`src/rtl/accum_exp_pipe.sv`:
```
// Expected-value delay line: LAT register stages, each carrying its own valid bit,
// so an expectation emerges exactly when the accumulator result it predicts does.
module accum_exp_pipe #(
  parameter int LAT = 1,
  parameter int DW  = 33
) (
  input  logic          clk_0,
  input  logic          rstn_0,
  input  logic          in_vld,
  input  logic [DW-1:0] in_data,
  output logic          out_vld,
  output logic [DW-1:0] out_data
);

  logic [LAT:1]         vld_pipe;
  logic [LAT:1][DW-1:0] dat_pipe;

  // Shift valid and data one stage per cycle; stage 1 takes the new expectation.
  always_ff @(posedge clk_0 or negedge rstn_0) begin
    if (!rstn_0) begin
      vld_pipe <= '0;
      dat_pipe <= '0;
    end else begin
      vld_pipe[1] <= in_vld;
      dat_pipe[1] <= in_data;
      for (int i = 2; i <= LAT; i++) begin
        vld_pipe[i] <= vld_pipe[i-1];
        dat_pipe[i] <= dat_pipe[i-1];
      end
    end
  end

  assign out_vld  = vld_pipe[LAT];
  assign out_data = dat_pipe[LAT];

endmodule

```
`config.mk`:
```
export PLATFORM = ihp-sg13g2
export DESIGN_NAME = accum_exp_pipe
export DESIGN_NICKNAME = d
export VERILOG_FILES = /design/src/rtl/accum_exp_pipe.sv
export SDC_FILE = /design/constraint.sdc
export NUM_CORES = 1
export LEC_CHECK = 0
export BUFFER_PORTS_ARGS = -buffer_cell sg13g2_buf_2
export CORE_MARGIN = 18
export CORE_UTILIZATION = 36
export CTS_CLUSTER_DIAMETER = 150
export DETAILED_ROUTE_END_ITERATION = 16
export GPL_TIMING_DRIVEN = 0
export PLACE_DENSITY = 0.75
export SETUP_SLACK_MARGIN = 0.05
export SYNTH_ARGS = -nofsm -noshare
export SYNTH_HDL_FRONTEND = slang
export SYNTH_SLANG_ARGS = --single-unit
```
`constraint.sdc`:
```
create_clock -name clk_0 -period 0.8 [get_ports clk_0]
set_input_delay 0 -clock clk_0 [delete_from_list [all_inputs] [get_ports clk_0]]
set_output_delay 0 -clock clk_0 [all_outputs]
set_load 0.03 [all_outputs]
```
==> impl_metrics.toml <==
[synthesis]
synth_commonest_cells = "34 x dfrbpq_1"
yosys_warnings = 1
avgSynthCellArea_um2 = 49.0
yosysSeqAreaShare = 1.00
yosysMostFrequentCell = "dfrbpq_1"
synth_flop_cell = "dfrbpq_1"
synthSimpleGateAreaFrac = 0
synth.area.mux_share = 0
synth_cells = 34
ys_types = 1
syn_nets = 70
netlist_area_um2 = 1670
yosys.area.top_type_share = 1.00
ys_seq_elements = 34
synth_compound_area_frac = 0
synth_xor_area_frac = 0
synth_area_leaders = "dfrbpq_1 100%"
synth_top_cell_by_area = "dfrbpq_1"

[power]
leakagePower_nw = 114
fin_total_pwr_w = 0.00329
irDropWorstVdd_mv = 7.07
powerDensity_nw_per_um2 = 1100

[global_routing]
grt_start_max_net_pins = 9
grt_usage = 0.0603
grt_pass1_vias = 804
antenna_found_initial = 0
grt_overflow = 0
grt_pass1_wl_mm = 6.42

[critical_path]
crit_type = "primary input to asynchronous set/reset pin"
cp_slowest_cell = "buf_1"
crit_arrival_ns = 0.70
crit_path_max_incr_delay_ns = 0.25
start_kind = "primary input"
worstPathRequired_ns = 0.86
crit_family = "buffers and inverters"
cp-end-kind = "asynchronous set/reset pin"
cp_max_fo = 8
cp_cell_sequence = "buf_2 -> buf_1 -> buf_1 -> buf_1"
cpMostUsedCell = "buf_1"
critPathBufInv = 4

[cells_and_area]
insertedDiodeCount = 0
multiInputCombCellCount = 0
final_nets = 189
syn_to_final_growth_pct = 80.0
post-route-cell-area_um2 = 3000
multiInputGateArea_um2 = 0
drive_gt1_frac = 0.497
utilization = 0.689

[cts]
postCtsSetupRepairBufs = 0
cts_buffer_depth = 2
postCtsResizedCells = 0
numCtsBuffers = 9
htreeDepth = 3
path_clk_slew_ns = 0.06
cts-root-buf = "buf_2"
cts_tree = "built"
numClockSinks = 34
postCtsHoldBufs = 34

[status]
outcome = "completed"

[sta]
hold_viol_final = 0
drv_fanout = 0
slew_violations = 0
grt_setup_unrepaired = "no"
fin_crit_ns = 0.641
tightest_slew_ns = 0.230
slew_headroom = 0.908
setup_tns_ns = 0
finalSetupViolCount = 0
whs_ns = 0.102
fmax_mhz = 1560
period_share = 0.801

[die]
ios = 70
fp.dieArea_um2 = 10800
start_util = 0.383
die_h_um = 104
die_x_um = 104
nWellTaps = 0
fp.coreArea_um2 = 4350
rows = 17

[route]
dr_wl_metal4_um = 152
antenna_left = 0
wl_per_cell_um = 28.2
drt_pass1_iterations = 2
wl_metal3_mm = 1.67
wl_metal2_mm = 2.61
post_drt_via_cell_ratio = 4.39
drc = 0
vias = 690
drtIter0Drc = 33
postRouteWirelength_mm = 4.43

[placed_design]
place_area_um2 = 2330
io_buffers = 69
dp_hpwl_mm = 2.98
gp_congestion = 0.530

[hold_path]
hp-class = "primary input to asynchronous set/reset pin"

[run]
cap_viol_max_count = 0
## metrics by stage
stage | instances | setup slack (ns)
global placement | 103 | 0.197
global route | 157 | 0.0906
detailed placement | 108 | -0.102
CTS | 157 | 0.141
floorplan | 34 | 0.569
finish | 157 | 0.159
## registers in the layout, indices dropped and copies added (netlist names)
register	count
out_data	33
out_vld	1
## layout make-up
class / instances / area [um2]
repair buffers: 108 / 1220
clock inverters: 6 / 32.7
fillers: 184 / 1350
flip-flops and latches: 34 / 1670
clock buffers: 9 / 81.6
## worst paths after layout
check,from,endpoint,slack (ns),cells past startpoint
worst max-delay path,rstn_0,out_data[32],0.16,4
worst min-delay path,rstn_0,out_data[11],0.10,2
max in group clk_0,out_data[31],out_data[31],0.24,1
min in group clk_0,in_data[22],out_data[22],0.22,2
## per-layer routing
metal,global-route usage,vias up,part of all wire
Metal1,-,377,-
Metal3,0.0801,12,0.38
Metal5,0,-,0
Metal4,0.00770,0,0.034
Metal2,0.166,301,0.59
## power by group
| group | internal (W) | total, W | switching [W] |
|---|---|---|---|
| logic | 0.000178 | 0.000328 | 0.000150 |
| clock network | 0.000244 | 0.000637 | 0.000393 |
| registers | 0.00231 | 0.00233 | 0.0000148 |
## cells by family after synthesis
family  Yosys count
DFF              34
## cell usage in the layout, fill, tap and decap left out
cell type      netlist  final
dfrbpq_1            34     34
buf_1                0      5
buf_2                0     78
dlygate4sd3_1        0     34
inv_1                0      6
Power figures use the tool's default switching activity.
